--- config.mk ---
export PLATFORM = ihp-sg13g2
export DESIGN_NAME = int_reservation_station
export DESIGN_NICKNAME = d
export VERILOG_FILES = /design/src/rtl/int_reservation_station.sv
export SDC_FILE = /design/constraint.sdc
export NUM_CORES = 1
export LEC_CHECK = 0
export BUFFER_PORTS_ARGS = -buffer_cell sg13g2_buf_1
export CAP_MARGIN = 20
export CELL_PAD_IN_SITES_DETAIL_PLACEMENT = 1
export CELL_PAD_IN_SITES_GLOBAL_PLACEMENT = 2
export CORE_MARGIN = 20
export CORE_UTILIZATION = 36
export DETAILED_ROUTE_END_ITERATION = 7
export GPL_TIMING_DRIVEN = 1
export PLACE_DENSITY = 0.77
export SLEW_MARGIN = 20
export SYNTH_ARGS = -nofsm -noshare
export SYNTH_HDL_FRONTEND = slang
export SYNTH_SLANG_ARGS = --single-unit
export TNS_END_PERCENT = 10
--- constraint.sdc ---
create_clock -name clk -period 1.5 [get_ports clk]
set_input_delay 0.375 -clock clk [delete_from_list [all_inputs] [get_ports clk]]
set_output_delay 0.375 -clock clk [all_outputs]
set_load 0.02 [all_outputs]
--- src/rtl/int_reservation_station.sv ---
// Integer reservation station: holds dispatched ALU ops until both operands
// are available, snoops the CDB for missing operands, and issues the
// lowest-index ready entry to the integer ALU through a registered stage.
module int_reservation_station #(
   parameter int DEPTH      = 4,
   parameter int TAG_WIDTH  = 6,
   parameter int DATA_WIDTH = 32
) (
   input  logic                  clk,
   input  logic                  reset,
   input  logic                  dispatch_en,
   input  logic [3:0]            dispatch_op,
   input  logic [TAG_WIDTH-1:0]  dispatch_dest_tag,
   input  logic                  dispatch_rs1_valid,
   input  logic [TAG_WIDTH-1:0]  dispatch_rs1_tag,
   input  logic [DATA_WIDTH-1:0] dispatch_rs1_data,
   input  logic                  dispatch_rs2_valid,
   input  logic [TAG_WIDTH-1:0]  dispatch_rs2_tag,
   input  logic [DATA_WIDTH-1:0] dispatch_rs2_data,
   input  logic                  CDB_valid,
   input  logic                  CDB_branch,
   input  logic                  CDB_branch_taken,
   input  logic [TAG_WIDTH-1:0]  CDB_tag,
   input  logic [DATA_WIDTH-1:0] CDB_data,
   input  logic                  issue_int,
   output logic                  ready_int,
   output logic                  rs_full,
   output logic                  exec_valid,
   output logic [3:0]            exec_op,
   output logic [TAG_WIDTH-1:0]  exec_tag,
   output logic [DATA_WIDTH-1:0] exec_rs1_data,
   output logic [DATA_WIDTH-1:0] exec_rs2_data
);

   localparam int IDX_W = (DEPTH > 1) ? $clog2(DEPTH) : 1;

   logic [DEPTH-1:0]      busy_q, busy_d;
   logic [DEPTH-1:0]      rs1_valid_q, rs1_valid_d;
   logic [DEPTH-1:0]      rs2_valid_q, rs2_valid_d;
   logic [3:0]            op_q        [DEPTH];
   logic [3:0]            op_d        [DEPTH];
   logic [TAG_WIDTH-1:0]  dest_tag_q  [DEPTH];
   logic [TAG_WIDTH-1:0]  dest_tag_d  [DEPTH];
   logic [TAG_WIDTH-1:0]  rs1_tag_q   [DEPTH];
   logic [TAG_WIDTH-1:0]  rs1_tag_d   [DEPTH];
   logic [TAG_WIDTH-1:0]  rs2_tag_q   [DEPTH];
   logic [TAG_WIDTH-1:0]  rs2_tag_d   [DEPTH];
   logic [DATA_WIDTH-1:0] rs1_data_q  [DEPTH];
   logic [DATA_WIDTH-1:0] rs1_data_d  [DEPTH];
   logic [DATA_WIDTH-1:0] rs2_data_q  [DEPTH];
   logic [DATA_WIDTH-1:0] rs2_data_d  [DEPTH];

   logic                  exec_valid_q, exec_valid_d;
   logic [3:0]            exec_op_q, exec_op_d;
   logic [TAG_WIDTH-1:0]  exec_tag_q, exec_tag_d;
   logic [DATA_WIDTH-1:0] exec_rs1_data_q, exec_rs1_data_d;
   logic [DATA_WIDTH-1:0] exec_rs2_data_q, exec_rs2_data_d;

   logic [DEPTH-1:0]      entry_ready;
   logic [IDX_W-1:0]      sel_idx;
   logic [IDX_W-1:0]      free_idx;
   logic                  issue_fire;
   logic                  dispatch_fire;
   logic                  flush;

   // Status flags look only at registered entry state.
   assign entry_ready   = busy_q & rs1_valid_q & rs2_valid_q;
   assign ready_int     = |entry_ready;
   assign rs_full       = &busy_q;
   assign issue_fire    = issue_int & ready_int;
   assign dispatch_fire = dispatch_en & ~rs_full;
   assign flush         = CDB_branch & CDB_branch_taken;

   // Lowest-index ready entry for issue and lowest-index free entry for
   // allocation; both use pre-edge state so a freed slot is not reused.
   always_comb begin
      sel_idx  = '0;
      free_idx = '0;
      for (int i = DEPTH - 1; i >= 0; i--) begin
         if (entry_ready[i]) sel_idx = IDX_W'(i);
         if (!busy_q[i])     free_idx = IDX_W'(i);
      end
   end

   // Next-state: flush wins, otherwise snoop, issue and dispatch together.
   always_comb begin
      busy_d          = busy_q;
      rs1_valid_d     = rs1_valid_q;
      rs2_valid_d     = rs2_valid_q;
      op_d            = op_q;
      dest_tag_d      = dest_tag_q;
      rs1_tag_d       = rs1_tag_q;
      rs2_tag_d       = rs2_tag_q;
      rs1_data_d      = rs1_data_q;
      rs2_data_d      = rs2_data_q;
      exec_valid_d    = 1'b0;
      exec_op_d       = exec_op_q;
      exec_tag_d      = exec_tag_q;
      exec_rs1_data_d = exec_rs1_data_q;
      exec_rs2_data_d = exec_rs2_data_q;
      if (flush) begin
         busy_d = '0;
      end else begin
         for (int i = 0; i < DEPTH; i++) begin
            if (CDB_valid && busy_q[i] && !rs1_valid_q[i] && (rs1_tag_q[i] == CDB_tag)) begin
               rs1_valid_d[i] = 1'b1;
               rs1_data_d[i]  = CDB_data;
            end
            if (CDB_valid && busy_q[i] && !rs2_valid_q[i] && (rs2_tag_q[i] == CDB_tag)) begin
               rs2_valid_d[i] = 1'b1;
               rs2_data_d[i]  = CDB_data;
            end
         end
         if (issue_fire) begin
            busy_d[sel_idx] = 1'b0;
            exec_valid_d    = 1'b1;
            exec_op_d       = op_q[sel_idx];
            exec_tag_d      = dest_tag_q[sel_idx];
            exec_rs1_data_d = rs1_data_q[sel_idx];
            exec_rs2_data_d = rs2_data_q[sel_idx];
         end
         if (dispatch_fire) begin
            busy_d[free_idx]      = 1'b1;
            op_d[free_idx]        = dispatch_op;
            dest_tag_d[free_idx]  = dispatch_dest_tag;
            rs1_tag_d[free_idx]   = dispatch_rs1_tag;
            rs2_tag_d[free_idx]   = dispatch_rs2_tag;
            rs1_valid_d[free_idx] = dispatch_rs1_valid |
                                    (CDB_valid && (dispatch_rs1_tag == CDB_tag));
            rs2_valid_d[free_idx] = dispatch_rs2_valid |
                                    (CDB_valid && (dispatch_rs2_tag == CDB_tag));
            rs1_data_d[free_idx]  = dispatch_rs1_valid ? dispatch_rs1_data : CDB_data;
            rs2_data_d[free_idx]  = dispatch_rs2_valid ? dispatch_rs2_data : CDB_data;
         end
      end
   end

   // Control and exec registers with synchronous active-low reset.
   always_ff @(posedge clk) begin
      if (!reset) begin
         busy_q          <= '0;
         rs1_valid_q     <= '0;
         rs2_valid_q     <= '0;
         exec_valid_q    <= 1'b0;
         exec_op_q       <= '0;
         exec_tag_q      <= '0;
         exec_rs1_data_q <= '0;
         exec_rs2_data_q <= '0;
      end else begin
         busy_q          <= busy_d;
         rs1_valid_q     <= rs1_valid_d;
         rs2_valid_q     <= rs2_valid_d;
         exec_valid_q    <= exec_valid_d;
         exec_op_q       <= exec_op_d;
         exec_tag_q      <= exec_tag_d;
         exec_rs1_data_q <= exec_rs1_data_d;
         exec_rs2_data_q <= exec_rs2_data_d;
      end
   end

   // Entry payload is qualified by busy/valid bits, so it needs no reset.
   always_ff @(posedge clk) begin
      op_q       <= op_d;
      dest_tag_q <= dest_tag_d;
      rs1_tag_q  <= rs1_tag_d;
      rs2_tag_q  <= rs2_tag_d;
      rs1_data_q <= rs1_data_d;
      rs2_data_q <= rs2_data_d;
   end

   assign exec_valid    = exec_valid_q;
   assign exec_op       = exec_op_q;
   assign exec_tag      = exec_tag_q;
   assign exec_rs1_data = exec_rs1_data_q;
   assign exec_rs2_data = exec_rs2_data_q;

endmodule

==> out/summary.md, run 1 <==
The flow ran to the end, but the final reports show violations. The checks that failed: negative setup slack. For this run, the register share of the synthesized area comes to 49.3%. The first detailed-routing pass ran for 4 iterations.

The floorplan die area is 148000 µm². The count of input and output buffers came out at 209. The dominant register cell in the synthesized netlist is sg13g2_dfrbpq_1. The total number of vias is 21500, and the maximum level of the CTS H-tree is 3. Entering global routing, the biggest net connects 9 pins.

The flow inserted 0 tap cells. The worst hold path belongs to the class flip-flop to flip-flop. The first global-routing pass estimated 180 mm of wire. Dividing the detail-routed wire length by the instance count gives 34.2 µm. The run gives 2.89 mm as the Metal4 wire length. Setup repair after global routing could not meet its margin everywhere. Synthesis handed over a netlist of 2670 instances. The transition time at the pin with the least slew margin was 0.341 ns.

Data on the critical path arrives at its endpoint at 1.68 ns. The critical path is of the input port to flip-flop type. In the post-synthesis netlist, the biggest area contributors are sg13g2_dfrbpq_1 (49%), sg13g2_o21ai_1 (9.0%), sg13g2_a22oi_1 (6.3%). Cell area after technology mapping: 42800 µm². The shortest period the worst path allows is 1.52 ns. After filler insertion, the fill cell instance count of the layout stands at 8139. The wire-length estimate of the detail-placed layout is 98.8 mm. The routed design uses 56.7 mm of Metal3 wire. In this run the count of I/O pins placed on the die edge is 210. Summed over all cells, the static leakage comes to 4000 nW.

Along the worst path, the maximum fanout reaches 8. Dividing the synthesized area by the synthesized cell count gives 16.0 µm². OpenSTA, run right after detailed placement, puts the worst setup slack at -0.426 ns.

The tools report the initial antenna violation count as 0. The run gives 117000 µm² as the standard cell core area. The number of antenna diodes in the final layout is 0.

At the worst endpoint, the required time is 1.66 ns. In this run the deepest clock path goes through 3 buffers. The leading cell type by number of instances after synthesis is sg13g2_dfrbpq_1. The tools report the footprint of the multi-input gates as 16800 µm². Clock-pin slew was measured on the worst setup and hold paths at 0.03 ns. The tools report the clock root buffer as sg13g2_buf_16. For this configuration, the core starts out at a cell density of 36.5%. Summing the areas of all xor and xnor instances in the mapped netlist gives 2.03% of the synthesized area.

The top-area cell type share of the netlist area came out at 49.3%. The number of clock buffers inserted by TritonCTS is 63, and the maximum resistive drop on vdd is 30.4 mV. The overall routing resource usage is 10.6%, and the placer's final routability congestion estimate is 0.508.

Hold repair after CTS inserted 0 buffers. The clock net in this run drives a total of 431 sinks. In this run, distinct cell masters in the synthesized netlist total 31. The part of the cycle the worst path needs was 101%. The total count of max-transition violations in the final report is 0. The sequential cells in the finished layout cover a total of 21100 µm².

The run gives 0.30 ns as the later-pin clock latency in the skew report. After synthesis the netlist holds a flip-flop and latch count of 431. The total DRC errors in the routed layout is 0, and the share of the core filled with cells is 45.3%.

From left edge to right edge, the die measures 385 µm. TritonCTS built the clock tree. At the end of the flow, the number of nets in the layout was 3731. The post-route netlist has 9.70% of its cells at a drive strength greater than 1. The worst setup path is captured at a flip-flop. Ranked by instance count, the synthesized netlist is headed by sg13g2_dfrbpq_1 (431), sg13g2_o21ai_1 (426), sg13g2_nand2_1 (277), sg13g2_inv_1 (258), sg13g2_a22oi_1 (247). Row generation in the floorplan step produced 90 rows.

The logs give 123 mm for the routed wire length and 0.00796 ns for the worst-case clock skew. The share of synthesized cell area in and, or, nand and nor gates is 13.0%, and the relative slew slack is 86.4%. The compound-cell area share of the yosys netlist was 19.2%. sg13g2_dfrbpq_1 takes more of the synthesized area than any other cell. The number of global-route vias before repair was 22600. Routed signal wires occupy layers up through Metal5. For this run the aggregate overflow at the end of global routing stands at 0.

The logs give 0 for the number of hold violations in the final report and 0 for the number of antenna-violating nets in the routed design. The post-route worst setup slack is -0.0189 ns, and the timing-limited maximum frequency is 658 MHz. The worst setup path is launched from an input port. The count of maximum capacitance violations came out at 0.

After detailed routing, the wire length on Metal2 is 63.6 mm. The number of max-fanout violations in the final report came out at 0. Combinational family with the most area after synthesis: compound AO/OA/AOI/OAI gates. For this design the ratio of total power to cell area is 563 nW/µm². For the smallest hold slack, the log shows 0.282 ns.

In the routed layout, each cell is associated on average with a via count of 5.96. For this block, the initial DRC count from the detailed router was 992. Compared with the post-synthesis result, the final layout area differs by 23.9%. Setup violations remaining at the end of the flow were counted as 10. The total number of yosys warnings is 1. The height of the die was 385 µm. The portion of synthesized area spent on multiplexers is 5.09%.
[through the flow]
step | TNS (ns) | instances | instance area [µm²] | total power [W]
after floorplan | 0 | 3100 | 45900 | 0.0189
after global placement | -75.46 | 3529 | 49800 | 0.0198
after detailed placement | -84.37 | 3529 | 49800 | 0.0200
after CTS | 0 | 3598 | 52800 | 0.0299
after global routing | -3.50 | 3599 | 53100 | 0.0307
final | -0.0703 | 3599 | 53100 | 0.0299
[final cells by class]
| cell class | count | share of cell area, % |
|---|---|---|
| clock buffers | 65 | 5.56 |
| flip-flops and latches | 431 | 39.8 |
| inverters | 258 | 2.65 |
| repair buffers | 727 | 14.3 |
| tie cells | 431 | 5.90 |
| clock inverters | 1 | 0.0103 |
| multi-input cells | 1686 | 31.7 |
[critical path, cell delays in order]
cell and delay, ns:
sg13g2_buf_1 0.07, sg13g2_buf_8 0.09, sg13g2_xor2_1 0.11, sg13g2_nor3_2 0.15
sg13g2_buf_2 0.11, sg13g2_nand3_1 0.09, sg13g2_buf_4 0.11, sg13g2_a21o_1 0.20
sg13g2_buf_8 0.14, sg13g2_buf_4 0.11, sg13g2_a22oi_1 0.10
[cells in the final DEF (no fill, tap or decap), drive strengths merged, types with 65 or more instances in the layout]
cell type / count
o21ai: 426
nand2: 281
dfrbpq: 431
nand3: 124
tiehi: 431
mux2: 120
a21oi: 114
a22oi: 247
inv: 259
buf: 792
nor2: 100
nor2b: 65
[registers in the layout, indices dropped and copies added, names as in the netlist, 6 cells and up]
signal / cells
op_q: 16
exec_tag: 6
rs1_data_q: 128
rs2_tag_q: 24
exec_rs1_data: 32
exec_rs2_data: 32
rs1_tag_q: 24
rs2_data_q: 128
dest_tag_q: 24
[path summary, 6_finish.rpt]
| kind | start | end | slack [ns] | depth (start not counted) |
|---|---|---|---|---|
| setup / recovery | CDB_tag[0] | rs1_data_q[76] | -0.02 | 11 |
| hold reg to reg | exec_rs1_data[24] | exec_rs1_data[24] | 0.28 | 2 |
| hold / removal | exec_rs1_data[24] | exec_rs1_data[24] | 0.28 | 2 |
| setup reg to reg | rs1_tag_q[17] | rs1_data_q[76] | 0.04 | 9 |
[where the power goes]
part           switching [W]  internal (W)  total, W
logic                0.00159       0.00115   0.00273
registers           0.000402        0.0168    0.0172
clock network        0.00361       0.00630   0.00991
total                0.00560        0.0242    0.0299
[what timing repair did]
item                       CTS  global route
pin swaps                    2            21
resized for setup           13            33
setup buffers                3             1
setup endpoints to repair   95           184
cloned                       0             0
[logic make-up after synthesis]
logic type	Yosys count
DFF	431
buffers and inverters	552
and+or+nand+nor	671
xor gates and xnor gates	60
AOI/OAI and AO/OA	835
muxes	120
other	1
[metal layers]
layer   vias to the layer above  GRT usage (%)
Metal1                    10900              -
Metal2                    10100           25.2
Metal3                      428           17.7
Metal4                        2          0.125
Metal5                        -              0
(Power assumes the default switching activity.)
==> run 2: changes to the inputs <==
Settings changed: CORE_ASPECT_RATIO set to 0.6.
==> out/summary.md, run 2 (same netlist as run 1, synthesis figures left out) <==
No sink is reached through more buffers than the 3 on the longest clock path. The share of total power consumed by net switching works out to 18.9%. The part of the cycle the worst path needs is 98.4%.

The number of hold violations in the final report is 0. In this run the remaining antenna-violating nets after routing total 0. Of the cells placed in the final design, the portion with a size suffix greater than 1 is 10.3%. At the pin with the least slew margin, the transition time is 0.361 ns. The top cell types in the final layout, fill and taps aside, are sg13g2_buf_1 (473), sg13g2_tiehi (431), sg13g2_o21ai_1 (426), sg13g2_dfrbpq_1 (423), sg13g2_nand2_1 (277). The run gives 1.65 ns as the arrival time at the worst endpoint. Across every metal layer, demand over resource in global routing totals 11.3%.

STA classifies the critical path startpoint as an input port. The analysis attributes to net switching a power of 0.00566 W. The count of input and output buffers works out to 209. The ratio of total power to cell area works out to 561 nW/µm².

The floorplan step set the die height to 307 µm. The run finished with clean final reports. Number of max-fanout violations in the final report: 0. Summed over all layers, the routed wires come to 132 mm. The tap cell instance count is 0, and the total internal power is 0.0242 W. TritonCTS built the clock tree. The tools report the relative slew slack as 85.6%. For the number of rows created at floorplan, the log shows 69. The combinational share of power is 9.3%, and the number of global-route vias before repair is 23300. Based on the critical path, the design can be clocked at up to 678 MHz. Pin placement for this block handled 210 I/O pins.

In the final layout, the registers with the most flip-flops are rs1_data_q x128, rs2_data_q x128. Max-cap violations in this run came to 0. After detailed routing, the average wire length per cell comes to 36.5 µm. The register share of total power is 57.5%, and the initial antenna violation count is 0. Setup repair after global routing could not meet its margin everywhere.

In this run the static leakage power is 3910 nW. The region available for standard cell placement spans 116000 µm². Element type at the critical path end: a flip-flop. Dividing the detail-routed via count by the number of cells gives 5.98. The most common cell after layout, fill and taps aside is sg13g2_buf_1. The number of antenna diodes in the final layout is 0. After detailed routing, the number of remaining DRC violations is 0. Across all hold checks on the routed design, the worst slack comes to 0.283 ns. The kind of critical path is input port to flip-flop. The logs give 21700 for the total number of vias and 5 for the count of TritonRoute iterations in the first routing pass. The shortest period the worst path allows came out at 1.48 ns. The area added between synthesis and finish works out to 24.5%.

Entering global routing, the biggest net connects 9 pins. For the final database, setup skew stands at 0.00846 ns. Once the floorplan was initialized, standard cells occupied 36.9% of the core. Total count of max-transition violations in the final report: 0. The maximum resistive drop on vdd came out at 8.30 mV. The path class of the tightest hold or removal check is flip-flop to flip-flop. The detailed-placement wirelength estimate is 108 mm. The layout has 8029 filler cells. The die covers 149000 µm².

Measured on the finished design, the core utilization comes to 45.9%. The tools report the number of clock buffers inserted by TritonCTS as 63. The required time at the endpoint of the critical path came out at 1.67 ns. In this run the number of H-tree levels came out at 3. Clock latency on the worst-skew pair, taken at its later pin, is 0.30 ns. The clock network accounts for 33.2% of the total power. The floorplan step set the die width to 485 µm. The tools report the number of nets in the layout as 3764. Final-report setup violation count: 0. Clock-pin slew was measured on the worst setup and hold paths at 0.02 ns.

The first routing iteration left 1030 violations. The tools report the first-pass GRT wire length as 190 mm. The placer's final routability congestion estimate is 0.485, and the total congestion overflow after global routing is 0. After clock tree synthesis, the flow added hold-fix buffers numbering 0.

Along the worst path, the maximum fanout reaches 7. The root buffer cell chosen for the clock tree is sg13g2_buf_16. The run gives 431 as the number of clock sinks.
==> run 2: layer usage <==
metal   GRT usage (%)  wire length, µm  part of all wire [%]  up-vias
Metal2           24.3            62500                    47    10300
Metal5          0.120              468                  0.35        -
Metal1              -                -                     -    10900
Metal3           20.9            66800                    50      422
Metal4         0.0760             2710                   2.0       16
==> run 2: worst max-delay path, cell delays in order <==
cell	delay, ns
sg13g2_buf_1	0.11
sg13g2_buf_8	0.11
sg13g2_xor2_1	0.11
sg13g2_nor3_2	0.11
sg13g2_nand4_1	0.13
sg13g2_buf_2	0.12
sg13g2_buf_1	0.10
sg13g2_buf_1	0.18
sg13g2_o21ai_1	0.20
sg13g2_a22oi_1	0.09
==> run 2: repair_timing <==
item,4_1_cts,5_1_grt
setup endpoints to repair,50,129
gates resized for setup,6,30
pin swaps,3,16
setup buffers,2,3
==> run 2: power by group through the flow <==
| stage | clock (W) | combinational (W) | sequential (W) |
|---|---|---|---|
| after floorplan | 0 | 0.00175 | 0.0172 |
| after global routing | 0.0104 | 0.00307 | 0.0173 |
| after CTS | 0.00997 | 0.00273 | 0.0172 |
| after global placement | 0 | 0.00262 | 0.0173 |
| after detailed placement | 0 | 0.00270 | 0.0173 |
| final | 0.00992 | 0.00278 | 0.0172 |
==> run 2: area by class of cell <==
class | instances | area (µm²) | share of cell area (%)
multi-input combinational | 1686 | 16800 | 31.6
clock inverter | 1 | 5.44 | 0.0102
tie | 431 | 3130 | 5.87
inverter | 258 | 1400 | 2.64
clock buffer | 65 | 2950 | 5.53
timing repair buffer | 760 | 7830 | 14.7
sequential | 431 | 21100 | 39.7
==> run 2: path summary, 6_finish.rpt <==
kind                            slack [ns]                 to         startpoint  depth (start not counted)
worst max-delay path                  0.02     rs2_data_q[94]         CDB_tag[0]                         10
worst min-delay path                  0.28  exec_rs1_data[14]  exec_rs1_data[14]                          2
worst max register to register        0.06  exec_rs1_data[25]          busy_q[2]                          8
worst min register to register        0.28  exec_rs1_data[14]  exec_rs1_data[14]                          2
==> run 2: metrics by stage <==
step / setup TNS (ns) / cell area, µm² / worst slack (ns) / cells / power, W
6_report: 0 / 53300 / 0.0243 / 3632 / 0.0299
5_1_grt: -0.363 / 53300 / -0.0398 / 3632 / 0.0307
4_1_cts: 0 / 53100 / 0.0106 / 3629 / 0.0299
3_5_place_dp: -60.31 / 50100 / -0.354 / 3561 / 0.0200
3_3_place_gp: -50.40 / 50100 / -0.295 / 3558 / 0.0199
2_1_floorplan: 0 / 45900 / 0.0913 / 3100 / 0.0189
==> run 3: changes to the inputs <==
Settings changed: CORE_MARGIN 20 to not set, PLACE_DENSITY 0.77 to 0.88.
==> out/summary.md, run 3 (same netlist as run 1, synthesis figures left out) <==
The flow ran to the end, but the final reports show violations. The final reports fail on negative setup slack. The most common cell after layout, fill and taps aside was sg13g2_buf_1. The floorplan step defined a die boundary enclosing 145000 µm². The worst hold path belongs to the class flip-flop to flip-flop. Using the TritonRoute via totals, the vias-per-cell ratio works out to 5.84. For the number of nets in the layout, the log shows 3762. The analysis attributes to cell leakage a power of 4000 nW. For the total count of max-transition violations in the final report, the log shows 0.

Across all hold checks on the routed design, the worst slack comes to 0.282 ns. The worst hold path begins at exec_rs1_data[16]. The cell repeated most along the worst path is sg13g2_buf_4.

The run gives 5 as the count of TritonRoute iterations in the first routing pass. End point of the worst hold path: exec_rs1_data[16]. The largest registers in the layout are rs1_data_q x128, rs2_data_q x128. The worst setup timing slack at the placement stage was -0.328 ns. The clock edge transition at the registers on the reported setup and hold paths was 0.02 ns; the total congestion overflow after global routing was 0. Kind of cell adding the most delay to the critical path: buffers and inverters. The reg2reg setup slack is 0.03 ns. The critical register-to-register path startpoint is busy_q[0]. The first global-routing pass estimated 181 mm of wire.

Once the floorplan was initialized, standard cells occupied 36.4% of the core. The number of hold violations in the final report is 0. The tools report the startpoint type of the worst setup path as an input port. Timing would allow up to 666 MHz. Across the routed clock network, the largest skew measured is 0.00823 ns.

CTS built an H-tree with a depth of 3. The number of buffers and inverters on the critical path is 6. For the count of maximum capacitance violations, the log shows 0. Setup repair after global routing could not meet its margin everywhere. The ratio of total power to cell area is 562 nW/µm², and the worst stage delay on the critical path is 0.17 ns.

The worst-case IR drop observed on VDD is 30.1 mV. Adding up every negative setup slack in the final design gives -0.00303 ns. The finished cells cover 53300 µm². The shortest period the worst path allows is 1.50 ns, and the required time at the endpoint of the critical path is 1.67 ns. The flow inserted 0 tap cells.

For the standard cell core area, the log shows 118000 µm². The number of instances on the worst hold path is 2, and the part of the cycle the worst path needs is 100%. The count of nets left with antenna violations once routing finished came out at 0.

The clock drives 431 sinks. The final-report setup violation count was 2. The later pin in the worst-skew pair is clocked with a latency of 0.30 ns.

The top cell types in the final layout, fill and taps aside, are sg13g2_buf_1 (462), sg13g2_tiehi (431), sg13g2_o21ai_1 (426), sg13g2_dfrbpq_1 (426), sg13g2_nand2_1 (277). The worst setup path is captured at a flip-flop. The arrival time at the worst endpoint is 1.67 ns, and the number of global-route vias before repair is 23200. The number of max-fanout violations in the final report was 0. The root buffer cell chosen for the clock tree is sg13g2_buf_16. TritonCTS built the clock tree.

Entering global routing, the biggest net connects 9 pins. The worst setup path is of the input port to flip-flop kind. The tools report the post-route worst setup slack as -0.00256 ns.

For this block, the initial DRC count from the detailed router was 1047. For this block, the via count after detailed routing is 21200. The number of antenna diodes in the final layout is 0. Summed over all nets, the half-perimeter wirelength after detailed placement is 101 mm. The tools report the number of top-level pins as 210.

The post-route netlist has 10.4% of its cells at a drive strength greater than 1. The cell count of the worst reg-to-reg path is 9. The count of buffers added on input and output ports is 209. The completed layout was analyzed and its total power is 0.0299 W. The capture point of the worst reg-to-reg path was rs1_data_q[104].

The signal on the critical path passes through buf_1, buf_4, buf_1, xnor2_1, nand4_1, buf_4, buf_4, buf_4, o21ai_1, a22oi_1. The cell with the biggest individual delay on the critical path was sg13g2_nand4_1. The routed wire length is 125 mm, and the height of the die is 302 µm. For the initial antenna violation count, the log shows 0.

The overall routing resource usage is 11.1%. Fill cells in the final layout number 8209. The placed instances occupy a cell area of 50200 µm².

The transition time at the pin with the least slew margin is 0.456 ns. The number of clock buffers inserted by TritonCTS is 63. The buffer levels on the longest clock path was 3; the relative slew slack was 81.8%. At the end of routability-driven placement, the weighted congestion stood at 0.478. The total DRC errors in the routed layout was 0; the average wire per cell in the routed design was 34.5 µm.

The area added between synthesis and finish is 24.4%, and the horizontal extent of the die is 480 µm. In this run the core area contains 70 standard-cell rows. Highest fanout seen on the critical path: 8.
-- run 3: changes by cell type in the layout (fill, tap and decap cells not counted), sizes merged --
| cell | before | now |
|---|---|---|
| buf | 825 | 823 |
-- run 3: worst reg2reg max path, delay by kind of cell, from the launching register on --
| kind | cells | stage delay [ns] |
|---|---|---|
| and+or+nand+nor | 3 | 0.40 |
| buffers and inverters | 4 | 0.49 |
| DFF | 1 | 0.21 |
| AOI/OAI and AO/OA | 2 | 0.25 |
-- run 3: through the flow --
stage	instances	utilization [%]
floorplan	3100	-
global placement	3558	42.6
detailed placement	3560	42.7
CTS	3627	45.2
global route	3630	45.3
finish	3630	45.3
-- run 3: worst max path at each step --
stage	from	end	slack [ns]	depth (start not counted)
2_1_floorplan	CDB_tag[3]	rs1_data_q[100]	0.09	9
3_3_place_gp	CDB_tag[0]	rs2_data_q[3]	-0.33	11
3_5_place_dp	CDB_tag[0]	rs2_data_q[3]	-0.33	11
4_1_cts	rs2_valid_q[2]	ready_int	0.002	4
5_1_grt	busy_q[3]	ready_int	-0.04	4
6_report	CDB_tag[1]	rs1_data_q[104]	-0.003	10
-- run 3: layout make-up --
cell class,count,area (µm²),area share (%)
clock buffers,65,2950,5.54
clock inverters,1,5.44,0.0102
inverters,258,1400,2.64
multi-input cells,1686,16800,31.6
flip-flops and latches,431,21100,39.7
tie cells,431,3130,5.87
repair buffers,758,7820,14.7
-- run 3: what timing repair did --
item                                    in CTS  in global routing
setup buffers                                1                  3
resized for setup                            6                 31
pin swaps                                    1                 12
hold endpoints to repair                     0                  0
endpoints found under the setup margin       2                152
hold buffers                                 0                  0
-- run 3: report_power, final --
part	internal, W	switching [W]	total (W)
combinational	0.00115	0.00165	0.00279
sequential	0.0168	0.000409	0.0172
clock	0.00630	0.00360	0.00990
-- run 3: per-layer routing --
metal	up-vias	part of all wire [%]	wire length [µm]	GRT usage [%]
Metal2	9925	47	59000	23.6
Metal4	6	1.9	2330	0.0116
Metal1	10900	-	-	-
Metal5	-	0.0096	12	0
Metal3	336	51	64000	20.8
